**config.mk**
```make
export PLATFORM = ihp-sg13g2
export DESIGN_NAME = mem_access_ctrl_flat
export DESIGN_NICKNAME = d
export VERILOG_FILES = /design/src/rtl/mem_access_ctrl_if.sv /design/src/rtl/mem_access_ctrl.sv /design/src/flat_wrapper.sv
export SDC_FILE = /design/constraint.sdc
export NUM_CORES = 1
export LEC_CHECK = 0
export BUFFER_PORTS_ARGS = -buffer_cell sg13g2_buf_2
export CORE_MARGIN = 20
export CORE_UTILIZATION = 52
export DETAILED_ROUTE_END_ITERATION = 16
export PLACE_DENSITY = 0.94
export SLEW_MARGIN = 20
export SYNTH_ARGS = -nofsm -noshare
export SYNTH_HDL_FRONTEND = slang
export SYNTH_SLANG_ARGS = --single-unit
```
**constraint.sdc**
```tcl
create_clock -name clock -period 3.48 [get_ports clock]
set_clock_uncertainty 0.15 [all_clocks]
set_input_delay 0.174 -clock clock [delete_from_list [all_inputs] [get_ports clock]]
set_output_delay 0.174 -clock clock [all_outputs]
set_load 0.02 [all_outputs]
```
**src/rtl/mem_access_ctrl_if.sv**
```systemverilog
// RAM-side port of the memory access controller: one request/ack transaction at a time.
interface mem_access_ctrl_if #(
  parameter int ADDR_W = 9,
  parameter int DATA_W = 32
);
  // mem_req stays high from issue until the cycle mem_ack is sampled or the wait times out;
  // mem_ack is a single-cycle pulse and mem_rdata is only meaningful while mem_ack is high.
  logic [ADDR_W-1:0] mem_addr;
  logic [DATA_W-1:0] mem_wdata;
  logic [DATA_W-1:0] mem_rdata;
  logic              mem_req;
  logic              mem_we;
  logic              mem_ack;

  modport master (
    output mem_addr, mem_wdata, mem_req, mem_we,
    input  mem_rdata, mem_ack
  );

  modport slave (
    input  mem_addr, mem_wdata, mem_req, mem_we,
    output mem_rdata, mem_ack
  );
endinterface

```
**src/rtl/mem_access_ctrl.sv**
```systemverilog
// MAR/MDR holder that turns level Read/Write strobes into one RAM req/ack transaction,
// with busy/done/err status for the sequencer.
module mem_access_ctrl #(
  parameter int ADDR_W  = 9,
  parameter int DATA_W  = 32,
  parameter int TIMEOUT = 16
) (
  input  logic              clock,
  input  logic              reset,
  input  logic [DATA_W-1:0] bus_in,
  input  logic              MARen,
  input  logic              MDRen,
  input  logic              Read,
  input  logic              Write,
  output logic [DATA_W-1:0] mdr_out,
  output logic              busy,
  output logic              done,
  output logic              err,
  output logic [1:0]        dbg_state_o,
  output logic [DATA_W-1:0] dbg_mar_o,
  mem_access_ctrl_if.master mem
);

  localparam int CNT_W = $clog2(TIMEOUT + 1);

  typedef enum logic [1:0] {
    IDLE     = 2'd0,
    ISSUE    = 2'd1,
    WAIT     = 2'd2,
    COMPLETE = 2'd3
  } state_e;

  state_e            state_q, state_d;
  logic [DATA_W-1:0] mar_q, mar_d;
  logic [DATA_W-1:0] mdr_q, mdr_d;
  logic [CNT_W-1:0]  cnt_q, cnt_d;
  logic              we_q, we_d;
  logic              err_q, err_d;
  logic              read_q, write_q;
  logic              rise_r, rise_w;

  assign rise_r = Read & ~read_q;
  assign rise_w = Write & ~write_q;

  always_ff @(posedge clock or posedge reset) begin
    if (reset) begin
      state_q <= IDLE;
      mar_q   <= '0;
      mdr_q   <= '0;
      cnt_q   <= '0;
      we_q    <= 1'b0;
      err_q   <= 1'b0;
      read_q  <= 1'b0;
      write_q <= 1'b0;
    end else begin
      state_q <= state_d;
      mar_q   <= mar_d;
      mdr_q   <= mdr_d;
      cnt_q   <= cnt_d;
      we_q    <= we_d;
      err_q   <= err_d;
      read_q  <= Read;
      write_q <= Write;
    end
  end

  always_comb begin
    state_d = state_q;
    mar_d   = mar_q;
    mdr_d   = mdr_q;
    cnt_d   = cnt_q;
    we_d    = we_q;
    err_d   = 1'b0;
    unique case (state_q)
      IDLE: begin
        // Simultaneous Read/Write edges are rejected outright, bus loads included.
        if (rise_r && rise_w) begin
          err_d = 1'b1;
        end else begin
          if (MARen)          mar_d = bus_in;
          if (MDRen && !Read) mdr_d = bus_in;
          if (rise_r || rise_w) begin
            state_d = ISSUE;
            we_d    = rise_w;
            cnt_d   = '0;
          end
        end
      end
      ISSUE: begin
        if (mem.mem_ack) begin
          if (!we_q) mdr_d = mem.mem_rdata;
          state_d = COMPLETE;
        end else begin
          state_d = WAIT;
          cnt_d   = CNT_W'(1);
        end
      end
      WAIT: begin
        if (mem.mem_ack) begin
          if (!we_q) mdr_d = mem.mem_rdata;
          state_d = COMPLETE;
          cnt_d   = '0;
        end else if (cnt_q == CNT_W'(TIMEOUT)) begin
          state_d = IDLE;
          err_d   = 1'b1;
          cnt_d   = '0;
        end else begin
          cnt_d = cnt_q + CNT_W'(1);
        end
      end
      COMPLETE: begin
        state_d = IDLE;
      end
      default: state_d = IDLE;
    endcase
  end

  // Request is decoded from state so an asynchronous reset drops it immediately.
  assign mem.mem_req   = (state_q == ISSUE) || (state_q == WAIT);
  assign mem.mem_we    = we_q & mem.mem_req;
  assign mem.mem_addr  = mar_q[ADDR_W-1:0];
  assign mem.mem_wdata = mdr_q;

  assign mdr_out     = mdr_q;
  assign busy        = (state_q != IDLE);
  assign done        = (state_q == COMPLETE);
  assign err         = err_q;
  assign dbg_state_o = state_q;
  assign dbg_mar_o   = mar_q;

endmodule

```
**src/flat_wrapper.sv**
```systemverilog
// flat-port wrapper written by rule: the top's interface ports become plain ports
module mem_access_ctrl_flat 
#(
  parameter int ADDR_W  = 9,
  parameter int DATA_W  = 32,
  parameter int TIMEOUT = 16
)
  (clock, reset, bus_in, MARen, MDRen, Read, Write, mdr_out, busy, done, err, dbg_state_o, dbg_mar_o, mem_mem_addr, mem_mem_wdata, mem_mem_req, mem_mem_we, mem_mem_rdata, mem_mem_ack);
  mem_access_ctrl_if #(.ADDR_W(ADDR_W), .DATA_W(DATA_W)) mem_i ();
  input  logic clock;
  input  logic reset;
  input  logic [DATA_W-1:0] bus_in;
  input  logic MARen;
  input  logic MDRen;
  input  logic Read;
  input  logic Write;
  output logic [DATA_W-1:0] mdr_out;
  output logic busy;
  output logic done;
  output logic err;
  output logic [1:0] dbg_state_o;
  output logic [DATA_W-1:0] dbg_mar_o;
  output wire logic [$bits(mem_i.mem_addr)-1:0] mem_mem_addr;
  output wire logic [$bits(mem_i.mem_wdata)-1:0] mem_mem_wdata;
  output wire logic [$bits(mem_i.mem_req)-1:0] mem_mem_req;
  output wire logic [$bits(mem_i.mem_we)-1:0] mem_mem_we;
  input wire logic [$bits(mem_i.mem_rdata)-1:0] mem_mem_rdata;
  input wire logic [$bits(mem_i.mem_ack)-1:0] mem_mem_ack;
  assign mem_mem_addr = mem_i.mem_addr;
  assign mem_mem_wdata = mem_i.mem_wdata;
  assign mem_mem_req = mem_i.mem_req;
  assign mem_mem_we = mem_i.mem_we;
  assign mem_i.mem_rdata = mem_mem_rdata;
  assign mem_i.mem_ack = mem_mem_ack;
  mem_access_ctrl #(.ADDR_W(ADDR_W), .DATA_W(DATA_W), .TIMEOUT(TIMEOUT)) u_core (.clock(clock), .reset(reset), .bus_in(bus_in), .MARen(MARen), .MDRen(MDRen), .Read(Read), .Write(Write), .mdr_out(mdr_out), .busy(busy), .done(done), .err(err), .dbg_state_o(dbg_state_o), .dbg_mar_o(dbg_mar_o), .mem(mem_i));
endmodule
```
**ihp-sg13g2_excerpts/config.mk**
```make
# Excerpt of ihp-sg13g2/config.mk
# A value set with ?= is a default, which the design's own settings replace.
export DONT_USE_CELLS += \
sg13g2_lgcp_1 \
sg13g2_sighold \
sg13g2_slgcp_1 \
sg13g2_dfrbp_2
export IO_PLACER_V ?= Metal2
export IO_PLACER_H ?= Metal3
export CORE_MARGIN ?= 17.5
export PLACE_DENSITY ?= 0.65
export MIN_ROUTING_LAYER    ?= Metal2
export MAX_ROUTING_LAYER    ?= Metal5
```
**ihp-sg13g2_excerpts/tech.lef**
```lef
# Excerpt of ihp-sg13g2/lef/sg13g2_tech.lef
LAYER Metal1
  TYPE ROUTING ;
  DIRECTION HORIZONTAL ;
  PITCH 0.42 ;
  WIDTH 0.16 ;
END Metal1
LAYER Metal2
  TYPE ROUTING ;
  DIRECTION VERTICAL ;
  PITCH 0.48 ;
  WIDTH 0.20 ;
END Metal2
LAYER Metal3
  TYPE ROUTING ;
  DIRECTION HORIZONTAL ;
  PITCH 0.42 ;
  WIDTH 0.20 ;
END Metal3
LAYER Metal4
  TYPE ROUTING ;
  DIRECTION VERTICAL ;
  PITCH 0.48 ;
  WIDTH 0.20 ;
END Metal4
LAYER Metal5
  TYPE ROUTING ;
  DIRECTION HORIZONTAL ;
  PITCH 0.42 ;
  WIDTH 0.20 ;
END Metal5
# Excerpt of ihp-sg13g2/lef/sg13g2_stdcell.lef
SITE CoreSite
  CLASS CORE ;
  SIZE 0.48 BY 3.78 ;
END CoreSite
```
**ihp-sg13g2_excerpts/setRC.tcl**
```tcl
# Excerpt of ihp-sg13g2/setRC.tcl
# Resistance in kohm and capacitance in pF, per um of wire. Final timing uses extracted values instead.
set_layer_rc -layer Metal2 -resistance 2.53519E-03 -capacitance 1.69121E-04
set_layer_rc -layer Metal3 -resistance 1.54329E-03 -capacitance 1.82832E-04
set_layer_rc -layer Metal4 -resistance 6.31424E-04 -capacitance 1.66454E-04
set_layer_rc -layer Metal5 -resistance 6.84051E-04 -capacitance 8.57431E-05
set_wire_rc -signal -resistance 2.07259E-03 -capacitance 1.73072E-04
set_wire_rc -clock -resistance 2.48603E-03 -capacitance 1.44812E-04
```
**ihp-sg13g2_excerpts/cells.lib**
```liberty
/* Excerpt of the cell library that the flow read, with its values unchanged. It holds, for a
   selection of cell families, the type with the most total area after synthesis (run 1). It also
   covers part of the worst setup path after layout (run 1). Delay tables are given for some arcs of
   that path, cut to the rows and columns near its slews and loads. Of an arc's conditions, only
   those that set its delay on the path are kept. Everything else is left out. */
/* ihp-sg13g2/lib/sg13g2_stdcell_typ_1p20V_25C.lib */
library (sg13g2_stdcell_typ_1p20V_25C) {
  delay_model : table_lookup;
  capacitive_load_unit (1,pf);
  leakage_power_unit : "1pW";
  time_unit : "1ns";
  voltage_unit : "1V";
  nom_temperature : 25;
  nom_voltage : 1.2;
  operating_conditions (sg13g2_stdcell_typ_1p20V_25C) {
    process : 1;
    temperature : 25;
    voltage : 1.2;
  }
  lu_table_template (TIMING_DELAY_7x7ds1) {
    variable_1 : input_net_transition;
    variable_2 : total_output_net_capacitance;
  }
  cell (sg13g2_a21oi_1) {
    area : 9.072;
    pin (Y) {
      direction : "output";
      function : "!((A1*A2)+B1)";
      timing () {
        related_pin : "A1";
        timing_sense : negative_unate;
        timing_type : combinational;
        cell_rise (TIMING_DELAY_7x7ds1) {
          index_1 ("0.0186, 0.0966, 0.174");
          index_2 ("0.001, 0.0234, 0.039");
          values ( \
            "0.0469102, 0.178703, 0.268736", \
            "0.0726478, 0.211162, 0.301619", \
            "0.0867366, 0.238452, 0.33006" \
          );
        }
      }
    }
    pin (A1) {
      direction : "input";
      capacitance : 0.00301392;
    }
    pin (A2) {
      direction : "input";
      capacitance : 0.00304949;
    }
    pin (B1) {
      direction : "input";
      capacitance : 0.00287829;
    }
  }
  cell (sg13g2_buf_1) {
    area : 7.2576;
    cell_leakage_power : 110.317;
    pin (X) {
      direction : "output";
      function : "A";
      timing () {
        related_pin : "A";
        timing_sense : positive_unate;
        timing_type : combinational;
        cell_rise (TIMING_DELAY_7x7ds1) {
          index_1 ("0.0186, 0.0966, 0.174, 0.3294");
          index_2 ("0.0234, 0.039, 0.0648");
          values ( \
            "0.115315, 0.158891, 0.230819", \
            "0.149228, 0.192875, 0.26469", \
            "0.170779, 0.214343, 0.286279", \
            "0.202704, 0.246186, 0.317797" \
          );
        }
      }
    }
    pin (A) {
      direction : "input";
      capacitance : 0.00226339;
    }
  }
  cell (sg13g2_dfrbpq_1) {
    area : 48.9888;
    cell_leakage_power : 510.516;
    pin (Q) {
      direction : "output";
      function : "IQ";
      timing () {
        related_pin : "CLK";
        timing_sense : non_unate;
        timing_type : rising_edge;
        cell_rise (TIMING_DELAY_7x7ds1) {
          index_1 ("0.0186, 0.0966");
          index_2 ("0.001, 0.0234, 0.039");
          values ( \
            "0.156312, 0.221556, 0.264872", \
            "0.193883, 0.259702, 0.303134" \
          );
        }
      }
    }
    pin (CLK) {
      direction : "input";
      capacitance : 0.00276968;
    }
    pin (D) {
      direction : "input";
      capacitance : 0.00141962;
    }
    pin (RESET_B) {
      direction : "input";
      capacitance : 0.00508666;
    }
    ff (IQ,IQN) {
      clear : "RESET_B'";
      clocked_on : "CLK";
      next_state : "D";
    }
  }
  cell (sg13g2_mux2_1) {
    area : 18.144;
    cell_leakage_power : 246.339;
    pin (X) {
      direction : "output";
      function : "(!S*A0)+(S*A1)";
      timing () {
        related_pin : "S";
        timing_sense : negative_unate;
        timing_type : combinational;
        when : "(A0 * !A1)";
        cell_fall (TIMING_DELAY_7x7ds1) {
          index_1 ("0.0966, 0.174");
          index_2 ("0.001, 0.0234, 0.039");
          values ( \
            "0.171992, 0.237997, 0.274246", \
            "0.193266, 0.259153, 0.295551" \
          );
        }
      }
    }
    pin (A0) {
      direction : "input";
      capacitance : 0.00278055;
    }
    pin (A1) {
      direction : "input";
      capacitance : 0.00288461;
    }
    pin (S) {
      direction : "input";
      capacitance : 0.00505031;
    }
  }
  cell (sg13g2_nand2_1) {
    area : 7.2576;
    cell_leakage_power : 81.2456;
    pin (Y) {
      direction : "output";
      function : "!(A*B)";
    }
    pin (A) {
      direction : "input";
      capacitance : 0.00288593;
    }
    pin (B) {
      direction : "input";
      capacitance : 0.00297812;
    }
  }
  cell (sg13g2_nand2b_1) {
    area : 9.072;
    pin (Y) {
      direction : "output";
      function : "!(!A_N*B)";
      timing () {
        related_pin : "A_N";
        timing_sense : positive_unate;
        timing_type : combinational;
        cell_rise (TIMING_DELAY_7x7ds1) {
          index_1 ("0.0186, 0.0966");
          index_2 ("0.001, 0.0234");
          values ( \
            "0.0520899, 0.117563", \
            "0.0854411, 0.151485" \
          );
        }
      }
    }
    pin (A_N) {
      direction : "input";
      capacitance : 0.00224218;
    }
    pin (B) {
      direction : "input";
      capacitance : 0.00302537;
    }
  }
  cell (sg13g2_o21ai_1) {
    area : 9.072;
    cell_leakage_power : 126.64;
    pin (Y) {
      direction : "output";
      function : "!((A1+A2)*B1)";
    }
    pin (A1) {
      direction : "input";
      capacitance : 0.00337155;
    }
    pin (A2) {
      direction : "input";
      capacitance : 0.0033406;
    }
    pin (B1) {
      direction : "input";
      capacitance : 0.00320963;
    }
  }
}
```
* Use of the excerpt's cells after synthesis (run 1)
** Instances and area
- dfrbpq_1 :: count 75, area of all instances 3674.2 µm²
- mux2_1 :: count 96, area of all instances 1741.8 µm²
- buf_1 :: count 42, area of all instances 304.8 µm²
- o21ai_1 :: count 12, area of all instances 108.9 µm²
- nand2_1 :: count 7, area of all instances 50.8 µm²
- a21oi_1 :: count 5, area of all instances 45.4 µm²
- nand2b_1 :: count 5, area of all instances 45.4 µm²
- types not in the excerpt (17) :: count 44, area of all instances 508.0 µm²
- total :: count 286, area of all instances 6479.2 µm²

* Worst setup path after layout (run 1), arc by arc
Extracted parasitics: loads include the wires, and delays are computed at the effective capacitance, not at the whole load.
** Launch
- Path kind :: reg2reg
- Clock arrival at the launching flip-flop :: 0.3271 ns
** Arc by arc
- dfrbpq_1 :: pins CLK->Q, edges rise->rise, wire delay to the input 0.0000 ns, input transition 0.0329 ns, fanout 2, load 0.0100 pF, arc delay 0.1895 ns, output arrival 0.5165 ns
- buf_1 :: pins A->X, edges rise->rise, wire delay to the input 0.0001 ns, input transition 0.0502 ns, fanout 8, load 0.0335 pF, arc delay 0.1572 ns, output arrival 0.6738 ns
- nand2b_1 :: pins B->Y, edges rise->fall, wire delay to the input 0.0001 ns, input transition 0.1422 ns, fanout 4, load 0.0177 pF, arc delay 0.1565 ns, output arrival 0.8304 ns
- a21oi_1 :: pins A1->Y, edges fall->rise, wire delay to the input 0.0002 ns, input transition 0.1254 ns, fanout 1, load 0.0033 pF, arc delay 0.0928 ns, output arrival 0.9235 ns
- nand2b_1 :: pins A_N->Y, edges rise->rise, wire delay to the input 0.0000 ns, input transition 0.0594 ns, fanout 3, load 0.0140 pF, arc delay 0.1076 ns, output arrival 1.0311 ns
- buf_1 :: pins A->X, edges rise->rise, wire delay to the input 0.0001 ns, input transition 0.0753 ns, fanout 7, load 0.0484 pF, arc delay 0.2090 ns, output arrival 1.2403 ns
- buf_1 :: pins A->X, edges rise->rise, wire delay to the input 0.0005 ns, input transition 0.2021 ns, fanout 6, load 0.0387 pF, arc delay 0.2189 ns, output arrival 1.4597 ns
- buf_1 :: pins A->X, edges rise->rise, wire delay to the input 0.0004 ns, input transition 0.1633 ns, fanout 5, load 0.0344 pF, arc delay 0.1984 ns, output arrival 1.6584 ns
- mux2_1 :: pins S->X, edges rise->fall, wire delay to the input 0.0005 ns, input transition 0.1464 ns, fanout 1, load 0.0061 pF, arc delay 0.2006 ns, output arrival 1.8595 ns
** End of the path
- Arrival :: 1.8595 ns
- Required time :: 3.5398 ns
- Slack :: 1.6803 ns

==> results of run 1 <==
state kept, by name, summed over array words and instances (netlist names):
register            flops
u_core.we_q             1
u_core.err              1
u_core.cnt_q            5
u_core.dbg_state_o      2
u_core.write_q          1
u_core.dbg_mar_o       32
u_core.read_q           1
u_core.mdr_out         32
layout make-up:
class / instances / area (µm²)
clock inverters: 5 / 27.2
repair buffers: 275 / 2940
flip-flops and latches: 75 / 3670
fillers: 417 / 2430
inverters: 8 / 49.0
clock buffers: 17 / 392
multi-input cells: 152 / 2270
how the worst max path moves through the flow:
stage | to | cells past startpoint
floorplan | u_core.cnt_q[0]$_DFFE_PP0P_ | 1
global placement | u_core.mdr_out[0]$_DFFE_PP0P_ | 8
detailed placement | u_core.mdr_out[4]$_DFFE_PP0P_ | 8
CTS | u_core.mdr_out[4]$_DFFE_PP0P_ | 8
global route | u_core.mdr_out[4]$_DFFE_PP0P_ | 8
finish | u_core.mdr_out[4]$_DFFE_PP0P_ | 8
Yosys cell counts, drive strengths merged:
master  number  share of area [%]
nor2         5               0.62
nand3        3               0.42
nand4        3               0.50
a221oi       1               0.22
nor2b        4               0.56
a21oi        6               0.92
nand2        8               0.95
and2         4               0.56
a22oi        1               0.17
nand2b       5               0.70
nand3b       2               0.39
nor4         1               0.17
o21ai       12                1.7
dfrbpq      75                 57
buf         51                7.6
mux2        96                 27
xnor2        1               0.22
inv          8               0.76
stage by stage:
stage                     instance area (µm²)  hold WS [ns]
after floorplan                          6480        0.0562
after global placement                   7820         0.122
after detailed placement                 7820         0.122
after CTS                                9340      0.000241
after global routing                     9350        0.0112
final                                    9350        0.0155
logic make-up (layout without fill, tap and decap cells):
group,count (synthesis),count (layout),share of synthesized area (%)
muxes,96,96,26.9
DFF,75,75,56.7
buffers and inverters,59,305,8.32
and+or+nand+nor,35,35,4.87
AOI/OAI and AO/OA,20,20,3.00
xor gates and xnor gates,1,1,0.224
routing by layer:
layer,track usage [%],vias up
Metal5,0,-
Metal3,14.9,96
Metal4,0.671,0
Metal2,29.8,1477
Metal1,-,1509
tightest hold or removal path: stages:
cell and delay [ns]:
buf_2 0.06, mux2_1 0.10, mux2_1 0.10
power breakdown:
part           internal, µW  switching, µW
sequential             1720            203
combinational           807            886
clock                   350            224
total                  2870           1310
==> metrics.cfg, run 1 <==
[floorplan]
fp-row-count = 28
tap-cell-count = 0
io_pins = 183
start_util_pct = 55.0
die_w_um = 152
core_mm2 = 0.0118
die_h_um = 152
die-area_mm2 = 0.0230

[layout]
post-route-util_pct = 79.3
drive_above_1_share_pct = 38.2
area_growth_pct = 44.3
diodes = 0
mostFrequentLayoutCell = buf_2
finalNonFillerCells = 532
nNetsFinal = 600
layout_common_cells = buf_2 (182), mux2_1 (96), dfrbpq_1 (75), dlygate4sd3_1 (68), buf_1 (25)

[timing]
finalSetupViolCount = 0
tns_ns = 0
worst_pin_slew_ns = 0.308
setup_slack_ns = 1.68
fmax_ghz = 0.556
drv_fanout = 1
fin_crit_ns = 1.80
period_share_pct = 51.7
drv_slew = 0
relSlewSlack_pct = 87.7
rsz0062_at_grt = no
hold_viol = 0

[routing]
ant_nets = 0
drt_iter0_markers = 292
vias = 3082
wl_metal2_mm = 10.6
wl_metal4_um = 673
top_layer_used = Metal4
firstDrtPassIters = 4
route.detailed.drc = 0
vias_per_cell = 5.79
wire_per_inst_um = 34.9
routed_wl_mm = 18.6
wl_metal3_mm = 7.34

[worst_hold_path]
hold_depth = 3
hp-start = mem_mem_rdata[3]
hp-class = in -> reg
holdPathEnd = u_core.mdr_out[3]$_DFFE_PP0P_

[setup_path]
cp-end-kind = flop
startpoint = u_core.dbg_state_o[1]$_DFFE_PP0P_
worst-path-buf-inv = 4
reg2reg_depth = 8
startpoint_type = flop
timing.reg2reg.setup_slack_ns = 1.68
cp_max_fo = 8
timing.rr.end = u_core.mdr_out[4]$_DFFE_PP0P_
critPathSlowestCell = buf_1
timing.rr.start = u_core.dbg_state_o[1]$_DFFE_PP0P_
worstPathCellList = buf_1, nand2b_1, a21oi_1, nand2b_1, buf_1, buf_1, buf_1, mux2_1
path_class = reg -> reg
worst_path_most_repeated_cell = buf_1
crit_family = buffers and inverters
cp.required_ns = 3.54
cpPeakStageDelay_ns = 0.22
arrival_ns = 1.86

[clock_tree]
numCtsBuffers = 17
clockRootBuffer = buf_4
hold_buffers = 67
clockBufferDepth = 2
postCtsSetupRepairBufs = 0
clkLatencyLatePin_ns = 0.33
htreeDepth = 4
cts_tree = done
cts_resized = 0
clkSinkCount = 75
path_clk_slew_ns = 0.03

[global_route]
overflow = 0
grt_pass1_wl_mm = 27.1
grt_pass1_vias = 3150
grt_max_degree = 17
groute.usage.overall_pct = 10.9
antenna_found_initial = 0

[synth]
yosysWarnings = 1
syn_area_mm2 = 0.00648
syn_inst = 286
synth_cell_types = 24
ys_ff_latch = 75
syn_nets = 357
ys_seq_area_share_pct = 56.7
synth.avg_cell_area_um2 = 22.7

[place]
dp_hpwl_mm = 13.0
gp_congestion = 0.610
dp_slack_ns = 1.69
dp_cells = 442
io_buffers = 182

[pwr]
peakVddDrop_v = 0.00451
p_leak_uw = 0.250
power_density_mw_per_mm2 = 448
report.power.total_uw = 4190

[run_status]
failed_checks = max-fanout violations
outcome = finished, violations left

[flow_run]
maxCapViolCount = 0

(Power assumes the default switching activity.)
==> run 2: changes to the inputs <==
CORE_UTILIZATION = 48   (was 52)
PLACE_DENSITY = 0.88   (was 0.94)
clock period = 1.8 ns   (was 3.48 ns; I/O delays follow)
==> run 2 against run 1 <==
The flow still finishes with violations (max-fanout violations). Clock-buffer cell count unchanged. Routed wire length shrank 3.7%. Utilization shrank 7.5 points. Setup slack got worse by 1.5 ns. Via count shrank 2.0%. Total power grew 94%. Register-to-register slack worse by 1.5 ns. Maximum frequency increased by 14%.
==> metrics.cfg, run 2 (synthesized netlist as in run 1, its figures left out) <==
[routing]
ant_nets = 0
wl_metal4_um = 323
wl_metal3_mm = 7.22
vias_per_cell = 5.61
firstDrtPassIters = 4
wire_per_inst_um = 33.3
wl_metal2_mm = 10.4
vias = 3019
routed_wl_mm = 17.9
route.detailed.drc = 0
drt_iter0_markers = 183

[clock_tree]
hold_buffers = 71
clkLatencyLatePin_ns = 0.33
cts_resized = 0
htreeDepth = 4
cts_tree = done
numCtsBuffers = 17
clkSinkCount = 75
clockBufferDepth = 2
clockRootBuffer = buf_4
postCtsSetupRepairBufs = 0
path_clk_slew_ns = 0.03

[setup_path]
reg2reg_depth = 5
arrival_ns = 1.64
critPathSlowestCell = dlygate4sd3_1
worstPathCellList = nor2_2, nand2_2, a21oi_2, mux2_1, dlygate4sd3_1
timing.reg2reg.setup_slack_ns = 0.23
cp-end-kind = flop
cp_max_fo = 8
cpPeakStageDelay_ns = 0.38
timing.rr.start = u_core.dbg_state_o[0]$_DFFE_PP0P_
cp.required_ns = 1.86
startpoint_type = flop
path_class = reg -> reg
timing.rr.end = u_core.dbg_mar_o[30]$_DFFE_PP0P_

[floorplan]
io_pins = 183
core_mm2 = 0.0131
tap-cell-count = 0
die-area_mm2 = 0.0244
die_h_um = 156
fp-row-count = 30
start_util_pct = 49.4
die_w_um = 156

[global_route]
grt_pass1_wl_mm = 25.5
grt_max_degree = 17
overflow = 0
antenna_found_initial = 0
groute.usage.overall_pct = 9.72
grt_pass1_vias = 3169

[layout]
area_growth_pct = 45.4
post-route-util_pct = 71.8
drive_above_1_share_pct = 37.9
fillers = 546
diodes = 0
nNetsFinal = 606
mostFrequentLayoutCell = buf_2
layout_common_cells = buf_2 (183), mux2_1 (96), dfrbpq_1 (75), dlygate4sd3_1 (71), buf_1 (27)

[timing]
tns_ns = 0
drv_slew = 0
fmax_ghz = 0.635
relSlewSlack_pct = 88.4
finalSetupViolCount = 0
hold_viol = 0
worst_pin_slew_ns = 0.290
drv_fanout = 1
fin_crit_ns = 1.57
period_share_pct = 87.4
rsz0062_at_grt = no

[pwr]
p_leak_uw = 0.324
peakVddDrop_v = 0.00672
power_density_mw_per_mm2 = 861

[place]
gp_congestion = 0.590
dp_hpwl_mm = 13.0
io_buffers = 182

[flow_run]
maxCapViolCount = 0

[worst_hold_path]
hp-class = in -> reg
hp-start = MDRen
holdPathEnd = u_core.mdr_out[1]$_DFFE_PP0P_
hold_depth = 4

[run_status]
outcome = finished, violations left
failed_checks = max-fanout violations

-- run 2: cell count changes in the layout (fill, tap and decap cells not counted), sizes merged --
cell / change
buf: +3
dlygate4sd3: +3
-- run 2: through the flow --
| stage | cells | total power, µW | cell area (µm²) | hold WS (ns) | setup slack (ns) |
|---|---|---|---|---|---|
| CTS | 538 | 8100 | 9420 | 0.0731 | 0.223 |
| detailed placement | 445 | 6840 | 7850 | 0.0417 | 0.225 |
| global placement | 445 | 6730 | 7850 | 0.0418 | 0.344 |
| finish | 538 | 8110 | 9420 | 0.0828 | 0.226 |
| global route | 538 | 8440 | 9420 | 0.0810 | 0.131 |
| floorplan | 286 | 5710 | 6480 | -0.0278 | 0.0477 |
-- run 2: how the worst max path moves through the flow --
stage | endpoint | from | slack (ns) | cells after the start
after floorplan | u_core.cnt_q[0]$_DFFE_PP0P_ | reset | 0.05 | 1
final | u_core.dbg_mar_o[30]$_DFFE_PP0P_ | u_core.dbg_state_o[0]$_DFFE_PP0P_ | 0.23 | 5
after CTS | u_core.mdr_out[19]$_DFFE_PP0P_ | u_core.dbg_state_o[1]$_DFFE_PP0P_ | 0.22 | 6
after detailed placement | u_core.mdr_out[19]$_DFFE_PP0P_ | u_core.dbg_state_o[1]$_DFFE_PP0P_ | 0.22 | 6
after global routing | u_core.mdr_out[19]$_DFFE_PP0P_ | u_core.dbg_state_o[1]$_DFFE_PP0P_ | 0.13 | 6
after global placement | u_core.mdr_out[14]$_DFFE_PP0P_ | u_core.dbg_state_o[1]$_DFFE_PP0P_ | 0.34 | 6
-- run 2: cell type report --
class	instances	area (µm²)	share of cell area, %
sequential	75	3670	39.0
timing repair buffer	281	3020	32.0
multi-input combinational	152	2270	24.0
clock buffer	17	392	4.16
inverter	8	49.0	0.520
clock inverter	5	27.2	0.289
-- run 2: routing by layer --
layer   GRT usage, %  vias up  share of wire [%]
Metal1             -     1518                  -
Metal2          26.7     1442                 58
Metal3          13.7       59                 40
Metal4         0.171        0                1.8
Metal5             0        -                  0
-- run 2: worst max-delay path: cells and delay by family, from the launching register on --
kind,cells,cell delay (ns)
buffers and inverters,1,0.38
and+or+nand+nor,2,0.30
DFF,1,0.24
muxes,1,0.21
AOI/OAI and AO/OA,1,0.18
-- run 2: report_power, final --
part | total, µW | switching [µW] | internal (µW)
registers | 3710 | 393 | 3320
clock network | 1110 | 437 | 677
logic | 3280 | 1690 | 1590
total | 8110 | 2520 | 5590
==> run 3: changes to the inputs <==
BUFFER_PORTS_ARGS = unset   (was -buffer_cell sg13g2_buf_2)
CORE_UTILIZATION = 61   (was 48)
DONT_BUFFER_PORTS = 1   (was unset)
PLACE_DENSITY = 0.87   (was 0.88)
==> run 3 against run 2 <==
The flow still finishes with violations (max-fanout violations). Cell count fell by 33%. First-iteration DRC count fell by 13%. Combinational power fell by 54%. Critical endpoint is now u_core.dbg_mar_o[24]$_DFFE_PP0P_. Die area fell by 16%. Largest cell class unchanged. Maximum frequency fell by 5.3%.
==> metrics.cfg, run 3 (synthesized netlist as in run 1, its figures left out) <==
[timing]
setup_slack_ns = 0.138
finalSetupViolCount = 0
tns_ns = 0
drv_fanout = 1
period_share_pct = 92.3
worst_pin_slew_ns = 0.315
hold_viol = 0
relSlewSlack_pct = 87.4
drv_slew = 0
fin_crit_ns = 1.66
fmax_ghz = 0.602
rsz0062_at_grt = no

[pwr]
power.share.clock_pct = 15.6
report.power.total_uw = 7130
peakVddDrop_v = 0.0150
p_comb_share_pct = 21.2
internal_power_uw = 4940
seqPwrFrac_pct = 63.2
swShare_pct = 30.6
power_density_mw_per_mm2 = 914
p_leak_uw = 0.227
power_switching_uw = 2180

[clock_tree]
numCtsBuffers = 17
clkSinkCount = 75
cts_tree = done
path_clk_slew_ns = 0.03
clockRootBuffer = buf_4
hold_buffers = 71
cts_resized = 0
htreeDepth = 4
clkLatencyLatePin_ns = 0.33
clockBufferDepth = 2
postCtsSetupRepairBufs = 0

[routing]
wire_per_inst_um = 39.9
vias_per_cell = 6.74
ant_nets = 0
route.detailed.drc = 0
routed_wl_mm = 14.3
drt_iter0_markers = 160
firstDrtPassIters = 4
vias = 2412

[global_route]
grt_max_degree = 17
grt_pass1_vias = 2454
groute.usage.overall_pct = 9.58
overflow = 0
grt_pass1_wl_mm = 20.2
antenna_found_initial = 0

[flow_run]
maxCapViolCount = 0

[layout]
layout_common_cells = mux2_1 (96), dfrbpq_1 (75), dlygate4sd3_1 (72), buf_1 (26), buf_8 (16)
drive_above_1_share_pct = 6.70
nNetsFinal = 426
diodes = 0
mostFrequentLayoutCell = mux2_1
fillers = 328
final_area_mm2 = 0.00780
area_growth_pct = 20.4

[place]
dp_slack_ns = 0.224
postPlaceCellArea_mm2 = 0.00621
dp_hpwl_mm = 9.49
io_buffers = 0
gp_congestion = 0.554

[floorplan]
die-area_mm2 = 0.0205
start_util_pct = 64.2
io_pins = 183
fp-row-count = 26
die_w_um = 143
die_h_um = 143
tap-cell-count = 0
core_mm2 = 0.0101

[setup_path]
critPathSlowestCell = dlygate4sd3_1
cp_max_fo = 8
arrival_ns = 1.72
cp-end-kind = flop
timing.reg2reg.setup_slack_ns = 0.14
path_class = reg -> reg
timing.rr.end = u_core.dbg_mar_o[24]$_DFFE_PP0P_
startpoint = u_core.dbg_state_o[0]$_DFFE_PP0P_
cp.required_ns = 1.86
worstPathCellList = nor2_2, nand2_2, a21oi_2, buf_2, mux2_1, dlygate4sd3_1
reg2reg_depth = 6
startpoint_type = flop
timing.rr.start = u_core.dbg_state_o[0]$_DFFE_PP0P_
cpPeakStageDelay_ns = 0.39
crit_end = u_core.dbg_mar_o[24]$_DFFE_PP0P_

[run_status]
failed_checks = max-fanout violations
outcome = finished, violations left

[worst_hold_path]
hp-class = in -> reg

run 3: cell count changes in the layout (fill, tap and decap cells not counted):
cell,change
buf_2,-180
buf_1,-1
dlygate4sd3_1,+1
run 3: critical path: cells and delay by family (launching register included):
kind            cells  cell delay [ns]
buf+inv             2             0.52
mux                 1             0.18
simple gates        2             0.32
flops               1             0.29
compound gates      1             0.08
run 3: worst min-delay path by stage:
stage / startpoint / endpoint / cells after the start
2_1_floorplan: Read / u_core.read_q$_DFF_PP0_ / 0
3_3_place_gp: Write / u_core.write_q$_DFF_PP0_ / 0
3_5_place_dp: Write / u_core.write_q$_DFF_PP0_ / 0
4_1_cts: Write / u_core.write_q$_DFF_PP0_ / 1
5_1_grt: Read / u_core.read_q$_DFF_PP0_ / 1
6_report: Read / u_core.read_q$_DFF_PP0_ / 1
run 3: stage by stage:
stage,cells,utilization [%],hold WS [ns]
2_1_floorplan,286,-,-0.0278
3_3_place_gp,264,61.5,-0.0273
3_5_place_dp,264,61.5,-0.0273
4_1_cts,357,77.1,0.00783
5_1_grt,358,77.3,0.00794
6_report,358,77.3,0.0325
run 3: final cells by class:
cell class                 count  area, µm²  share of cell area, %
timing repair buffer         101       1390                   17.8
clock inverter                 5       27.2                  0.349
inverter                       8       49.0                  0.628
multi-input combinational    152       2270                   29.1
sequential                    75       3670                   47.1
clock buffer                  17        392                   5.02
run 3: power by group through the flow:
stage                     logic [µW]  registers (µW)  clock network (µW)
final                           1510            4500                1110
after global routing            1630            4620                1190
after CTS                       1490            4520                1110
after detailed placement        1340            4530                   0
after global placement          1300            4530                   0
after floorplan                 1680            4030                   0
run 3: per-layer routing:
metal,track usage [%],wire [µm]
Metal5,0,0
Metal4,0.301,297
Metal3,14.2,6260
Metal2,25.2,7750
